==> src/rtl/ram_group_reader.sv <==
// ============================================================================
//  ram_group_reader : burst-read initiator for the four-bank ram_group memory
//  Revision 1.0 - initial release
// ============================================================================
`default_nettype none

module ram_group_reader #(
  parameter int AWIDTH     = 10,
  parameter int DWIDTH     = 64,
  parameter int RD_LATENCY = 3,
  parameter int FIFO_DEPTH = 8
) (
  input  logic                  clk_i,
  input  logic                  rst_ni,
  input  logic                  cmd_valid_i,
  output logic                  cmd_ready_o,
  input  logic [1:0]            cmd_bank_i,
  input  logic [AWIDTH-1:0]     cmd_addr_i,
  input  logic [AWIDTH:0]       cmd_len_i,
  output logic [AWIDTH-1:0]     ram_addr_o,
  output logic [3:0]            ram_ce_o,
  output logic [3:0]            ram_we_o,
  input  logic [4*DWIDTH-1:0]   ram_q_i,
  output logic                  dout_valid_o,
  input  logic                  dout_ready_i,
  output logic [DWIDTH-1:0]     dout_data_o,
  output logic                  dout_last_o,
  output logic                  busy_o
);

  localparam int PW = $clog2(FIFO_DEPTH);
  localparam int CW = PW + 1;
  localparam logic [CW-1:0]     DEPTH_C = CW'(FIFO_DEPTH);
  localparam logic [AWIDTH:0]   REM_ONE = (AWIDTH+1)'(1);

  localparam logic [1:0] S_IDLE  = 2'd0;
  localparam logic [1:0] S_ISSUE = 2'd1;
  localparam logic [1:0] S_DRAIN = 2'd2;

  logic [1:0]            state_q, state_d;
  logic [1:0]            bank_q;
  logic [AWIDTH-1:0]     cur_q;
  logic [AWIDTH-1:0]     addr_q;
  logic [AWIDTH:0]       rem_q;
  logic [CW-1:0]         credit_q;
  logic [RD_LATENCY-1:0] pv_q;
  logic [RD_LATENCY-1:0] pl_q;
  logic [1:0]            pb_q [RD_LATENCY];
  logic [DWIDTH:0]       fifo_mem [FIFO_DEPTH];
  logic [PW-1:0]         wptr_q, rptr_q;
  logic [CW-1:0]         cnt_q;
  logic [DWIDTH-1:0]     q_bank [4];

  logic accept, issue, pop, fifo_wr;

  genvar b;
  generate
    for (b = 0; b < 4; b++) begin : g_bank
      assign q_bank[b] = ram_q_i[b*DWIDTH +: DWIDTH];
    end
  endgenerate

  assign accept  = cmd_valid_i & cmd_ready_o;
  assign issue   = (state_q == S_ISSUE) && (credit_q < DEPTH_C);
  assign pop     = dout_valid_o & dout_ready_i;
  assign fifo_wr = pv_q[RD_LATENCY-1];

  always_ff @(posedge clk_i or negedge rst_ni) begin
    if (!rst_ni) state_q <= S_IDLE;
    else         state_q <= state_d;
  end

  always_comb begin
    state_d = state_q;
    case (state_q)
      S_IDLE:  if (accept && cmd_len_i != '0) state_d = S_ISSUE;
      S_ISSUE: if (issue && rem_q == REM_ONE) state_d = S_DRAIN;
      S_DRAIN: if (pop && dout_last_o)        state_d = S_IDLE;
      default: state_d = S_IDLE;
    endcase
  end

  always_comb begin
    cmd_ready_o = (state_q == S_IDLE);
    busy_o      = (state_q != S_IDLE);
    ram_we_o    = 4'b0000;
    ram_ce_o    = issue ? (4'b0001 << bank_q) : 4'b0000;
    ram_addr_o  = issue ? cur_q : addr_q;
  end

  always_ff @(posedge clk_i or negedge rst_ni) begin
    if (!rst_ni) begin
      bank_q <= '0;
      cur_q  <= '0;
      addr_q <= '0;
      rem_q  <= '0;
    end else if (accept) begin
      bank_q <= cmd_bank_i;
      cur_q  <= cmd_addr_i;
      rem_q  <= cmd_len_i;
    end else if (issue) begin
      cur_q  <= cur_q + 1'b1;
      rem_q  <= rem_q - 1'b1;
      addr_q <= cur_q;
    end
  end

  // Return tracker mirrors the bank read latency so the tail lines up with ram_q.
  always_ff @(posedge clk_i or negedge rst_ni) begin
    if (!rst_ni) begin
      pv_q <= '0;
      pl_q <= '0;
      for (int i = 0; i < RD_LATENCY; i++) pb_q[i] <= '0;
    end else begin
      pv_q[0] <= issue;
      pl_q[0] <= (rem_q == REM_ONE);
      pb_q[0] <= bank_q;
      for (int i = 1; i < RD_LATENCY; i++) begin
        pv_q[i] <= pv_q[i-1];
        pl_q[i] <= pl_q[i-1];
        pb_q[i] <= pb_q[i-1];
      end
    end
  end

  always_ff @(posedge clk_i or negedge rst_ni) begin
    if (!rst_ni) begin
      credit_q <= '0;
    end else begin
      case ({issue, pop})
        2'b10:   credit_q <= credit_q + 1'b1;
        2'b01:   credit_q <= credit_q - 1'b1;
        default: credit_q <= credit_q;
      endcase
    end
  end

  always_ff @(posedge clk_i or negedge rst_ni) begin
    if (!rst_ni) begin
      wptr_q <= '0;
      rptr_q <= '0;
      cnt_q  <= '0;
    end else begin
      if (fifo_wr) wptr_q <= wptr_q + 1'b1;
      if (pop)     rptr_q <= rptr_q + 1'b1;
      case ({fifo_wr, pop})
        2'b10:   cnt_q <= cnt_q + 1'b1;
        2'b01:   cnt_q <= cnt_q - 1'b1;
        default: cnt_q <= cnt_q;
      endcase
    end
  end

  always_ff @(posedge clk_i) begin
    if (fifo_wr) fifo_mem[wptr_q] <= {pl_q[RD_LATENCY-1], q_bank[pb_q[RD_LATENCY-1]]};
  end

  always_comb begin
    dout_valid_o = (cnt_q != '0);
    dout_data_o  = dout_valid_o ? fifo_mem[rptr_q][DWIDTH-1:0] : '0;
    dout_last_o  = dout_valid_o ? fifo_mem[rptr_q][DWIDTH]     : 1'b0;
  end

endmodule

`default_nettype wire

==> config.mk <==
export PLATFORM = asap7
export DESIGN_NAME = ram_group_reader
export DESIGN_NICKNAME = d
export VERILOG_FILES = /design/src/rtl/ram_group_reader.sv
export SDC_FILE = /design/constraint.sdc
export NUM_CORES = 1
export LEC_CHECK = 0
export ABC_AREA = 0
export BUFFER_PORTS_ARGS = -buffer_cell BUFx2_ASAP7_75t_R
export CORE_MARGIN = 2.5
export CORE_UTILIZATION = 45
export CORNER = BC
export CTS_CLUSTER_DIAMETER = 30
export DETAILED_ROUTE_END_ITERATION = 16
export PLACE_DENSITY = 0.73
export SETUP_SLACK_MARGIN = 50.0
export SLEW_MARGIN = 20
export SYNTH_ARGS = -nofsm -noshare
export SYNTH_HDL_FRONTEND = slang
export SYNTH_SLANG_ARGS = --single-unit
==> constraint.sdc <==
# times in ps, capacitances in fF
create_clock -name clk_i -period 275 [get_ports clk_i]
set_input_delay 41.25 -clock clk_i [delete_from_list [all_inputs] [get_ports clk_i]]
set_output_delay 41.25 -clock clk_i [all_outputs]
set_load 1 [all_outputs]
## Word level (Yosys, flattened, before mapping)

Memory sizes are Yosys's and may differ from the RTL's.
Cells that the tools add are included.

| cells by class | value |
|---|---|
| add/subtract/negate cells | 8 |
| magnitude comparators | 2 |
| eq/ne operators | 10 |
| shifts and indexed selects | 1 |
| mux-type cells | 19 |
| bitwise operators | 3 |
| reductions and logical operators | 12 |

Operators with widths:

| operator | count |
|---|---|
| $mux W64 | 3 |
| $bmux W64 S2 | 1 |
| $mux W10 | 3 |
| $mux W11 | 2 |
| $pmux W4 S2 | 2 |
| $eq A11 B1 Y1 const B | 1 |
| $reduce_bool A11 Y1 | 1 |
| $sub A11 B1 Y11 const B | 1 |
| $add A10 B1 Y10 const B | 1 |
| $add A4 B1 Y4 const B | 2 |
| $reduce_bool A2 Y1 | 4 |
| $sub A4 B1 Y4 const B | 2 |
| $add A3 B1 Y3 const B | 2 |
| $eq A2 B1 Y1 const B | 3 |
| $eq A2 B2 Y1 const B | 3 |
| $mux W2 | 3 |
| $pmux W2 S3 | 1 |
| $logic_and A1 B1 Y1 | 4 |
| $lt A4 B4 Y1 const B | 1 |
| $mux W4 | 1 |
| $ne A2 B1 Y1 const B | 2 |
| $reduce_bool A4 Y1 | 1 |
| $shl A1 B2 Y4 const A | 1 |
| $ge A3 B3 Y1 const B | 1 |
| 6 further kinds | 9 |

| word-level totals | value |
|---|---|
| register bits after elaboration | 61 |
| bits in writable memories | 520 |
| input bits | 283 |
| memories kept | 1 |

Memory list:

| name | depth | bits a word | read ports | clocked after Yosys merged registers in | write ports | line | RTL |
|---|---|---|---|---|---|---|---|
| fifo_mem | 8 | 65 | 1 | 0 | 1 | 49 | `logic [DWIDTH:0] fifo_mem [FIFO_DEPTH];` |

## Logic depth before layout (Yosys ltp)

Gate-level depths: netlist (run 1).

| depth | value |
|---|---|
| word-level depth | 5 |
| depth in mapped cells | 10 |
| depth with buffers taken out | 7 |

## Worst setup path after synthesis (run 1)

Ideal clock, no wire load.

| timing | value |
|---|---|
| path type | reg-to-reg |
| from | register credit_q[3] |
| to | register credit_q[2] |
| setup time | 14.7 ps |
| arrival time | 242.8 ps |
| setup slack | 17.5 ps |
| stages on the path, launching flop included | 11 |
| path buffers | 3 |
| cells stage by stage | DFFASRHQNx1 -> BUFx3 -> INVx1 -> OR3x1 -> BUFx2 -> BUFx2 -> AND2x2 -> FAx1 -> AND3x1 -> AO21x1 -> XNOR2x2 |

| between the ends | value |
|---|---|
| cells in the longest elaborated chain, start to end | 4 |

RTL lines:

| item | line | RTL |
|---|---|---|
| start: declaration | 45 | `logic [CW-1:0] credit_q;` |
| start signal: assignment | 131 | `2'b10: credit_q <= credit_q + 1'b1;` |
| start signal: assignment | 132 | `2'b01: credit_q <= credit_q - 1'b1;` |
| start signal: assignment | 133 | `default: credit_q <= credit_q;` |
| $lt A4 B4 Y1 (*) | 64 | `assign issue = (state_q == S_ISSUE) && (credit_q < DEPTH_C);` |
| $logic_and A1 B1 Y1 (*) | 64 |  |
| $eq A2 B1 Y1 or $eq A2 B2 Y1 (tied branches) | 130 | `case ({issue, pop})` |
| $pmux W4 S2 or $reduce_bool A2 Y1 (tied branches) | n/a |  |

Every way passes the cells marked *; elsewhere a longest branch is shown, timed or not.
A chain may end at the register's enable or synchronous reset.

## Worst setup path in the final report (run 1)

| timing | value |
|---|---|
| from | register rptr_q[0] |
| to | output port dout_data_o[3] |

| between the ends | value |
|---|---|
| cells in the longest elaborated chain, start to end | 2 |

RTL lines:

| item | line | RTL |
|---|---|---|
| start: declaration | 50 | `logic [PW-1:0] wptr_q, rptr_q;` |
| start signal: assignment | 145 | `if (pop) rptr_q <= rptr_q + 1'b1;` |
| $mem_v2 Z8 W65 | n/a |  |
| $mux W64 | 160 | `dout_data_o = dout_valid_o ? fifo_mem[rptr_q][DWIDTH-1:0] : '0;` |
| end: declaration | 26 | `output logic [DWIDTH-1:0] dout_data_o,` |

No other way between the ends.

==> impl_metrics.yaml, run 1 <==
worst_setup_path:
  worst_path_most_repeated_cell: "BUFx12f"
  worstPathCellList: "BUFx3 > BUFx12f > BUFx12f > NAND2x1 > OA211x2 > OR3x1 > AND3x1 > BUFx2"
  worst-path-max-fanout: 28
  end_kind: "output pin"
  r2r_cells: 9
  crit_required_ps: 234
  worst_path_largest_cell_delay_ps: 46
  cpLargestDelayFamily: "buffers and inverters"
  critical_path_arrival_ps: 283
  worst-path-buf-inv: 4
  critPathLaunchType: "flip-flop"
  rr_startpoint: "state_q[1]"
  startpoint: "rptr_q[0]"
  crit_slowest_cell: "DFFASRHQNx1"
  critPathKind: "reg -> out"
  crit_cells: 8
power:
  ir_drop_v: 0.0111
  power.density_nw_per_um2: 37800
  p_leak_nw: 329
min_path:
  hp-start: "cmd_valid_i"
  hold_depth: 4
  worstHoldPathType: "in -> reg"
route:
  wire_per_inst_microns: 2.50
  vias_per_cell: 7.38
  dr_wl_m3_mm: 4.93
  route.m4.wl_mm: 1.36
  m2_length_mm: 4.15
  drt_iter0_drc: 762
  firstDrtPassIters: 4
  drtAntennaViolNets: 0
  drc_errors: 0
  dr_total_vias: 32026
  drt-total-wl_mm: 10.8
placement:
  pre_cts_ws_ps: 27.7
  dp.cells: 4105
  dp.final_hpwl_mm: 6.79
  gp_congestion: 0.547
  detailed_place.area_sq_um: 458
  portBuffers: 364
final_layout:
  final_cell_area_sq_um: 499
  nets: 4318
  seq_area_sq_um: 175
  area_growth_pct: 16.5
  antenna_cells: 0
  layout-drive-gt1-share_pct: 30.8
  fillCellCount: 4697
  multi_input_area_sq_um: 214
  utilization_pct: 53.1
  stdcell_count: 4339
sta:
  slew_headroom_pct: 48.3
  whs_ps: 4.07
  fin_crit_sh_pct: 118
  final.setup.worst_slack_ps: -49.2
  finClkSkew_ps: 10.6
  finalMaxSlewViolations: 0
  rsz0062_at_grt: "true"
  hold_viol_final: 0
  tightestPinTransition_ps: 165
  timing.fmax_ghz: 3.08
  setup_viol_count_final: 72
  period_needed_ps: 324
logic_synthesis:
  synth.distinct_cells: 35
  ys_seq_elements: 581
  synthTopCellsByArea: "DFFHQNx1 35%, AO21x1 12%, NOR2x1 11%"
  netlist.top_cell.by_area: "DFFHQNx1"
  synth_top_area_share_pct: 35.4
  netlist_instances: 3566
  async_flop_share_pct: 10.5
  synth-main-ff-cell: "DFFHQNx1"
  ys_seq_area_share_pct: 40.9
  yosysMostFrequentCell: "AO21x1"
  syn-cell-area_sq_um: 428
  yosys-top-cells-count: "597 x AO21x1, 527 x NOR2x1, 520 x DFFHQNx1"
  yosysWarnings: 1
  syn_area_per_cell_sq_um: 0.120
cts:
  cts_buffers: 31
  clockBufferDepth: 3
  clock_latency_ps: 82
  cts_num_sinks: 581
  clkTransAtPathRegs_ps: 21
  h-tree-depth: 1
  cts-root-buf: "BUFx8"
  cts_tree: "done"
die:
  initial_utilization_pct: 45.5
  io_pins: 369
  die_height_microns: 35.8
  coreArea_sq_um: 939
  die_area_sq_um: 1280
  die_x_microns: 35.8
  row_count: 113
global_routing:
  grt_usage_pct: 9.53
  grt_pass1_wl_mm: 15.8
  grt_pass1_vias: 27883
  overflow: 0
  grt_max_degree: 68
run_status:
  status: "finished with violations"
  violations: "setup timing"
job:
  drv_cap: 0
==> timing repair <==
item,4_1_cts,5_1_grt
gates cloned,43,10
hold buffers,68,0
pin swaps,37,51
setup endpoints to repair,171,115
hold endpoints to repair,86,0
setup buffers,40,17
gates resized for setup,182,58
==> area by class of cell <==
cell class                      instances  share of cell area (%)
Inverter                              443                    3.94
Timing Repair Buffer                  648                    12.8
Multi-Input combinational cell       2260                    43.0
Tap cell                              283                    1.66
Tie cell                               65                   0.570
Timing Repair inverter                  3                  0.0526
Clock buffer                           45                    2.58
Clock inverter                         11                   0.348
Sequential cell                       581                    35.1
==> cell usage in the layout (no fill, tap or decap), types with 10 or more instances in the layout <==
cell	netlist	final
AND2x2	91	78
AND2x4	0	12
AND3x1	84	78
AO21x1	597	597
AOI21x1	23	23
BUFx12f	0	41
BUFx16f	0	32
BUFx2	249	397
BUFx3	17	121
BUFx4f	5	21
BUFx6f	9	65
DFFASRHQNx1	61	61
DFFHQNx1	520	520
INVx1	442	437
NAND2x1	336	324
NAND2x2	0	12
NOR2x1	527	525
OA211x2	322	322
OA21x2	82	82
OR3x1	138	137
TIEHIx1	1	61
XNOR2x2	10	10
==> final timing paths <==
path                                       end  slack (ps)
worst max-delay path            dout_data_o[3]         -49
worst min-delay path                 bank_q[0]           4
worst max register to register     credit_q[2]          49
worst min register to register         pl_q[2]          26
max in group asynchronous             rem_q[8]         220
min in group asynchronous             rem_q[5]          13
==> per-stage QoR <==
stage | power [mW] | setup TNS, ps
detailed placement | 15.1 | 0
global route | 19.5 | -3501
global placement | 15.0 | 0
CTS | 18.6 | -2946
finish | 18.8 | -2764
floorplan | 13.5 | 0
==> power by group <==
group	switching (mW)	internal [mW]	total (mW)
Combinational	4.77	5.53	10.3
Sequential	0.881	5.11	5.99
Clock	1.18	1.37	2.55
==> tightest hold or removal path: cells and delay by family <==
kind,cells,cell delay [ps]
compound gates,1,18
buf+inv,2,24
simple gates,1,15
==> metal layers <==
layer	GRT usage, %	vias to the layer above
M4	3.42	270
M5	1.98	4
M7	0	-
M1	-	12531
M3	18.5	1953
M2	22.6	17268
M6	0	0
==> flip-flops by register name, summed over array words and instances (netlist names) <==
signal and cells:
fifo_mem 520, cnt_q 4, pv_q 3, bank_q 2, cur_q 10, pl_q 3, addr_q 10, rem_q 11
state_q 2, pb_q 6, rptr_q 3, wptr_q 3, credit_q 4
==> cell families after synthesis <==
family,after synthesis,synth area share (%)
adders and majority gates,2,0.0954
and+or+nand+nor,1201,24.7
other,2,0.0205
buffers and inverters,723,9.57
DFF,581,40.9
xor gates and xnor gates,13,0.487
AOI/OAI and AO/OA,1044,24.2
Note: power is estimated with default switching activity, not from simulation.
==> run 2, diff against run 1 <==
--- a/config.mk
+++ b/config.mk
@@ -7,7 +7,6 @@
 export LEC_CHECK = 0
 export ABC_AREA = 0
 export BUFFER_PORTS_ARGS = -buffer_cell BUFx2_ASAP7_75t_R
-export CORE_MARGIN = 2.5
 export CORE_UTILIZATION = 45
 export CORNER = BC
 export CTS_CLUSTER_DIAMETER = 30
==> constraint.sdc (replaced) <==
# times in ps, capacitances in fF
create_clock -name clk_i -period 300 [get_ports clk_i]
set_input_delay 45 -clock clk_i [delete_from_list [all_inputs] [get_ports clk_i]]
set_output_delay 45 -clock clk_i [all_outputs]
set_load 1 [all_outputs]
==> run 2 against run 1 <==
The flow still finishes with violations (setup timing); register-to-register slack better by 2 ps; sequential cell count stayed put; non-clock buffer count is 67 lower; first-iteration DRC count is 7.1% higher; count of clock-buffer cells in the layout is 2 higher; combinational power is 14% lower; critical path type unchanged; critical endpoint is now dout_data_o[19]; largest cell class unchanged; largest power group unchanged.
==> impl_metrics.yaml, run 2 (synthesis results as in run 1) <==
route:
  drtAntennaViolNets: 0
  dr_total_vias: 31082
  vias_per_cell: 7.28
  wire_per_inst_microns: 2.26
  drt-total-wl_mm: 9.67
  firstDrtPassIters: 4
  drc_errors: 0
  drt_iter0_drc: 816
global_routing:
  grt_pass1_wl_mm: 14.6
  grt_usage_pct: 10.3
  grt_max_degree: 71
  grt_pass1_vias: 27842
  overflow: 0
final_layout:
  final_common_cell: "AO21x1"
  largest_register_ffs: 520
  top_register: "fifo_mem"
  area_growth_pct: 14.3
  layout_common_cells: "597 x AO21x1, 526 x NOR2x1, 520 x DFFHQNx1"
  antenna_cells: 0
  top_regs: "fifo_mem x520, rem_q x11"
  nets: 4249
  fillCellCount: 4785
  layout-drive-gt1-share_pct: 30.7
sta:
  finClkSkew_ps: 10.7
  final.setup.worst_slack_ps: -40.8
  final.setup.tns_ps: -1580
  finalMaxSlewViolations: 0
  setup_viol_count_final: 64
  timing.fmax_ghz: 2.93
  slew_headroom_pct: 53.8
  rsz0062_at_grt: "true"
  fin_crit_sh_pct: 114
  tightestPinTransition_ps: 148
  hold_viol_final: 0
  period_needed_ps: 341
cts:
  cts_num_sinks: 581
  clock_latency_ps: 82
  cts-root-buf: "BUFx8"
  cts_buffers: 30
  clockBufferDepth: 3
  h-tree-depth: 1
  cts_tree: "done"
  clkTransAtPathRegs_ps: 18
worst_setup_path:
  worst-path-max-fanout: 29
  critPathKind: "reg -> out"
  worst-path-buf-inv: 4
  crit_required_ps: 255
  worst_path_largest_cell_delay_ps: 43
  critical_path_arrival_ps: 296
  crit_slowest_cell: "DFFASRHQNx1"
  worstPathCellList: "BUFx10 > BUFx3 > BUFx16f > NAND2x2 > OA211x2 > OR3x1 > AND3x1 > BUFx2"
  cpLargestDelayFamily: "buffers and inverters"
  end_kind: "output pin"
  critPathLaunchType: "flip-flop"
die:
  initial_utilization_pct: 45.5
  die_x_microns: 32.8
  die_height_microns: 32.8
  die_area_sq_um: 1080
  coreArea_sq_um: 939
  io_pins: 369
  row_count: 113
min_path:
  worstHoldPathType: "in -> reg"
run_status:
  violations: "setup timing"
  status: "finished with violations"
power:
  ir_drop_v: 0.0101
  total_power_mw: 16.7
  p_leak_nw: 320
  power.density_nw_per_um2: 34200
job:
  drv_cap: 0
placement:
  dp.final_hpwl_mm: 6.12
  gp_congestion: 0.549
  portBuffers: 364
==> run 2: cell count changes in the layout (fill, tap and decap cells not counted), moves of 3 or more <==
cell and delta:
NAND2x1 -44, BUFx8 +3, BUFx3 -21, BUFx6f -20, BUFx4f -10, BUFx24 +3
BUFx12 -4, BUFx2 +10, AND2x2 +3, NAND2x2 +44, BUFx12f -29
==> run 2: cell type report <==
class	count	area, sq um	share of cell area (%)
Sequential cell	581	175	35.7
Inverter	443	19.6	4.00
Tie cell	65	2.84	0.581
Tap cell	283	8.25	1.69
Clock buffer	47	13.2	2.71
Clock inverter	7	0.962	0.197
Timing Repair inverter	2	0.175	0.0358
Timing Repair Buffer	581	52.5	10.7
Multi-Input combinational cell	2260	217	44.3
==> run 2: stage by stage <==
| stage | instances | setup slack [ps] | area [sq um] | utilization (%) | hold slack [ps] |
|---|---|---|---|---|---|
| finish | 4269 | -40.8 | 489 | 52.1 | 4.53 |
| global route | 4269 | -50.0 | 489 | 52.1 | 0.256 |
| CTS | 4253 | -24.7 | 484 | 51.6 | 0.432 |
| detailed placement | 4090 | 6.76 | 456 | 48.6 | 31.5 |
| global placement | 4090 | 45.3 | 456 | 48.6 | 31.0 |
| floorplan | 3629 | 54.5 | 431 | - | 28.1 |
==> run 2: routing by layer <==
| layer | track usage [%] | part of all wire, % | vias to the layer above | wire (microns) |
|---|---|---|---|---|
| M1 | - | - | 12392 | - |
| M2 | 25.5 | 40 | 16784 | 3840 |
| M3 | 20.9 | 48 | 1668 | 4600 |
| M4 | 2.44 | 10 | 238 | 997 |
| M5 | 1.39 | 2.4 | 0 | 229 |
| M6 | 0 | 0 | 0 | 0 |
| M7 | 0 | 0 | - | 0 |
==> run 2: repair_timing <==
item                                   CTS  global route
cloned                                   9             6
endpoints found under the hold margin   54             2
pin swaps                               30            43
gates resized for setup                120            54
setup endpoints to repair               80            81
hold buffers                            59             2
setup buffers                           41             8
==> run 2: final timing paths <==
kind | startpoint | to | slack [ps] | depth (start not counted)
setup / recovery | rptr_q[0] | dout_data_o[19] | -41 | 8
hold / removal | cmd_addr_i[6] | cur_q[6] | 5 | 4
max in group asynchronous | rst_ni | bank_q[0] | 233 | 5
hold reg to reg | pl_q[0] | pl_q[1] | 25 | 1
setup reg to reg | pb_q[0] | fifo_mem[0][62] | 51 | 5
min in group asynchronous | rst_ni | cnt_q[0] | 11 | 4
==> run 2: tightest hold or removal path: stages <==
cell	delay (ps)
BUFx2	11
BUFx2	12
BUFx2	12
AO222x2	19
==> run 2: power breakdown <==
part | leakage [nW] | switching [mW] | internal [mW]
Clock | 13.8 | 1.07 | 1.28
Sequential | 91.3 | 0.855 | 4.68
Combinational | 215 | 4.14 | 4.70
Total | 320 | 6.07 | 10.7
==> run 3, diff against run 2 <==
--- a/config.mk
+++ b/config.mk
@@ -7,10 +7,12 @@
 export LEC_CHECK = 0
 export ABC_AREA = 0
 export BUFFER_PORTS_ARGS = -buffer_cell BUFx2_ASAP7_75t_R
+export CORE_MARGIN = 1.2
 export CORE_UTILIZATION = 45
 export CORNER = BC
 export CTS_CLUSTER_DIAMETER = 30
 export DETAILED_ROUTE_END_ITERATION = 16
+export MAX_ROUTING_LAYER = M5
 export PLACE_DENSITY = 0.73
 export SETUP_SLACK_MARGIN = 50.0
 export SLEW_MARGIN = 20
==> run 3 against run 2 <==
The run still ends with setup timing unresolved; final area is 2.0% higher; clock power is 4% lower; global-route usage is 3.2 points higher; sequential cell count stayed put; wire length is 5.1% higher; combinational power is 8.0% higher; clock skew is 0.94 ps lower; critical path type unchanged; critical endpoint is now dout_data_o[57].
==> impl_metrics.yaml, run 3 (synthesis results as in run 1) <==
worst_setup_path:
  critPathLaunchType: "flip-flop"
  startpoint: "rptr_q[0]"
  critPathKind: "reg -> out"
  critical_path_arrival_ps: 293
  end_kind: "output pin"
  crit_required_ps: 255
  r2r_cells: 7
  rr_startpoint: "pv_q[2]"
  rrSetupSlack_ps: 59
  worst-path-max-fanout: 36
  rr_endpoint: "fifo_mem[1][40]"
cts:
  cts_num_sinks: 581
  cts_tree: "done"
  cts-root-buf: "BUFx8"
  clockBufferDepth: 3
  clock_latency_ps: 80
  clkTransAtPathRegs_ps: 18
  h-tree-depth: 1
  cts_buffers: 30
sta:
  fin_crit_sh_pct: 113
  period_needed_ps: 338
  final.setup.worst_slack_ps: -37.9
  finalMaxSlewViolations: 0
  tightestPinTransition_ps: 123
  setup_viol_count_final: 65
  rsz0062_at_grt: "true"
  timing.fmax_ghz: 2.96
  slew_headroom_pct: 61.5
  finClkSkew_ps: 9.74
  hold_viol_final: 0
  final.setup.tns_ps: -1678
min_path:
  holdPathEnd: "rem_q[2]"
  worstHoldPathType: "in -> reg"
  hp-start: "cmd_len_i[2]"
  hold_depth: 4
final_layout:
  top_regs: "fifo_mem x520, rem_q x11"
  fillCellCount: 4769
  area_growth_pct: 16.6
  antenna_cells: 0
  final_common_cell: "AO21x1"
  top_register: "fifo_mem"
  layout_common_cells: "597 x AO21x1, 525 x NOR2x1, 520 x DFFHQNx1"
  nets: 4278
  layout-drive-gt1-share_pct: 31.5
  largest_register_ffs: 520
  stdcell_count: 4300
  final_cell_area_sq_um: 499
route:
  drc_errors: 0
  vias_per_cell: 7.35
  drt-total-wl_mm: 10.2
  drt_iter0_drc: 850
  firstDrtPassIters: 4
  wire_per_inst_microns: 2.36
  drtAntennaViolNets: 0
  dr_total_vias: 31591
die:
  die_height_microns: 33.2
  coreArea_sq_um: 939
  row_count: 113
  die_area_sq_um: 1100
  initial_utilization_pct: 45.5
  io_pins: 369
  die_x_microns: 33.2
power:
  netSwitchingFraction_pct: 36.1
  power.density_nw_per_um2: 34800
  ir_drop_v: 0.00962
  p_leak_nw: 331
  total_power_mw: 17.3
  pwr-share-clk_pct: 13.0
  power_frac_comb_pct: 55.1
  p_switching_mw: 6.26
  internal_power_mw: 11.1
  seqPwrFrac_pct: 31.9
global_routing:
  grt_pass1_wl_mm: 15.1
  grtUsagem3_pct: 21.3
  grt_max_degree: 83
  overflow: 0
  use_m4_pct: 2.23
  grtUsagem2_pct: 25.3
  grt-busiest-layer: "M2"
  grt_usage_pct: 13.6
  grt_pass1_vias: 28014
placement:
  dp.cells: 4085
  pre_cts_ws_ps: 47.6
  portBuffers: 364
  gp_congestion: 0.598
  dp.final_hpwl_mm: 6.21
  detailed_place.area_sq_um: 456
run_status:
  status: "finished with violations"
  violations: "setup timing"
job:
  drv_cap: 0
[run 3: cell types whose count changed in the layout (fill, tap and decap cells not counted), moves of 3 or more]
| cell | change |
|---|---|
| BUFx12 | +5 |
| BUFx12f | +33 |
| BUFx2 | -49 |
| BUFx24 | -4 |
| BUFx3 | +33 |
| BUFx4f | -3 |
| BUFx6f | +13 |
| INVx3 | +4 |
| INVx6 | -4 |
| NAND2x1 | -6 |
| NAND2x2 | +6 |
[run 3: worst max path at each step]
stage | end | slack, ps | depth (start not counted)
after detailed placement | dout_data_o[61] | 48 | 6
final | dout_data_o[57] | -38 | 8
after global routing | dout_data_o[57] | -45 | 8
after floorplan | credit_q[2] | 54 | 10
after global placement | dout_data_o[61] | 49 | 6
after CTS | dout_data_o[6] | -28 | 7
[run 3: final cells by class]
type,count,area (sq um),share of cell area [%]
Clock buffer,46,12.3,2.47
Clock inverter,10,1.14,0.228
Inverter,443,19.6,3.92
Multi-Input combinational cell,2260,217,43.5
Sequential cell,581,175,35.0
Tap cell,283,8.25,1.65
Tie cell,65,2.84,0.570
Timing Repair Buffer,612,62.9,12.6
[run 3: timing repair]
action,CTS,global route
hold buffers,59,0
setup endpoints to repair,80,109
pin swaps,53,48
gates resized for setup,224,89
setup buffers,38,13
endpoints found under the hold margin,53,0
gates cloned,38,11
[run 3: power by group through the flow]
stage	combinational, mW	sequential, mW	clock, mW
4_1_cts	9.17	5.53	2.26
5_1_grt	9.96	5.59	2.34
3_3_place_gp	8.09	5.61	0
2_1_floorplan	6.84	5.51	0
6_report	9.56	5.54	2.25
3_5_place_dp	8.13	5.61	0
[run 3: critical path, stage by stage (launching register included)]
cell         delay (ps)
DFFASRHQNx1          47
BUFx6f               18
BUFx6f               14
BUFx16f              16
NAND2x2              21
OA211x2              22
OR3x1                12
AND3x1               19
BUFx2                15
[run 3: per-layer routing]
| layer | routed length [microns] | share of wire (%) |
|---|---|---|
| M7 | 0 | 0 |
| M2 | 4040 | 40 |
| M3 | 4870 | 48 |
| M4 | 973 | 9.6 |
| M5 | 275 | 2.7 |
| M6 | 0 | 0 |
[run 3: metrics by stage]
step / hold WS [ps] / utilization, %
2_1_floorplan: 28.1 / -
4_1_cts: 0.244 / 52.4
5_1_grt: 1.39 / 53.1
6_report: 4.18 / 53.1
3_3_place_gp: 31.1 / 48.5
3_5_place_dp: 31.1 / 48.5
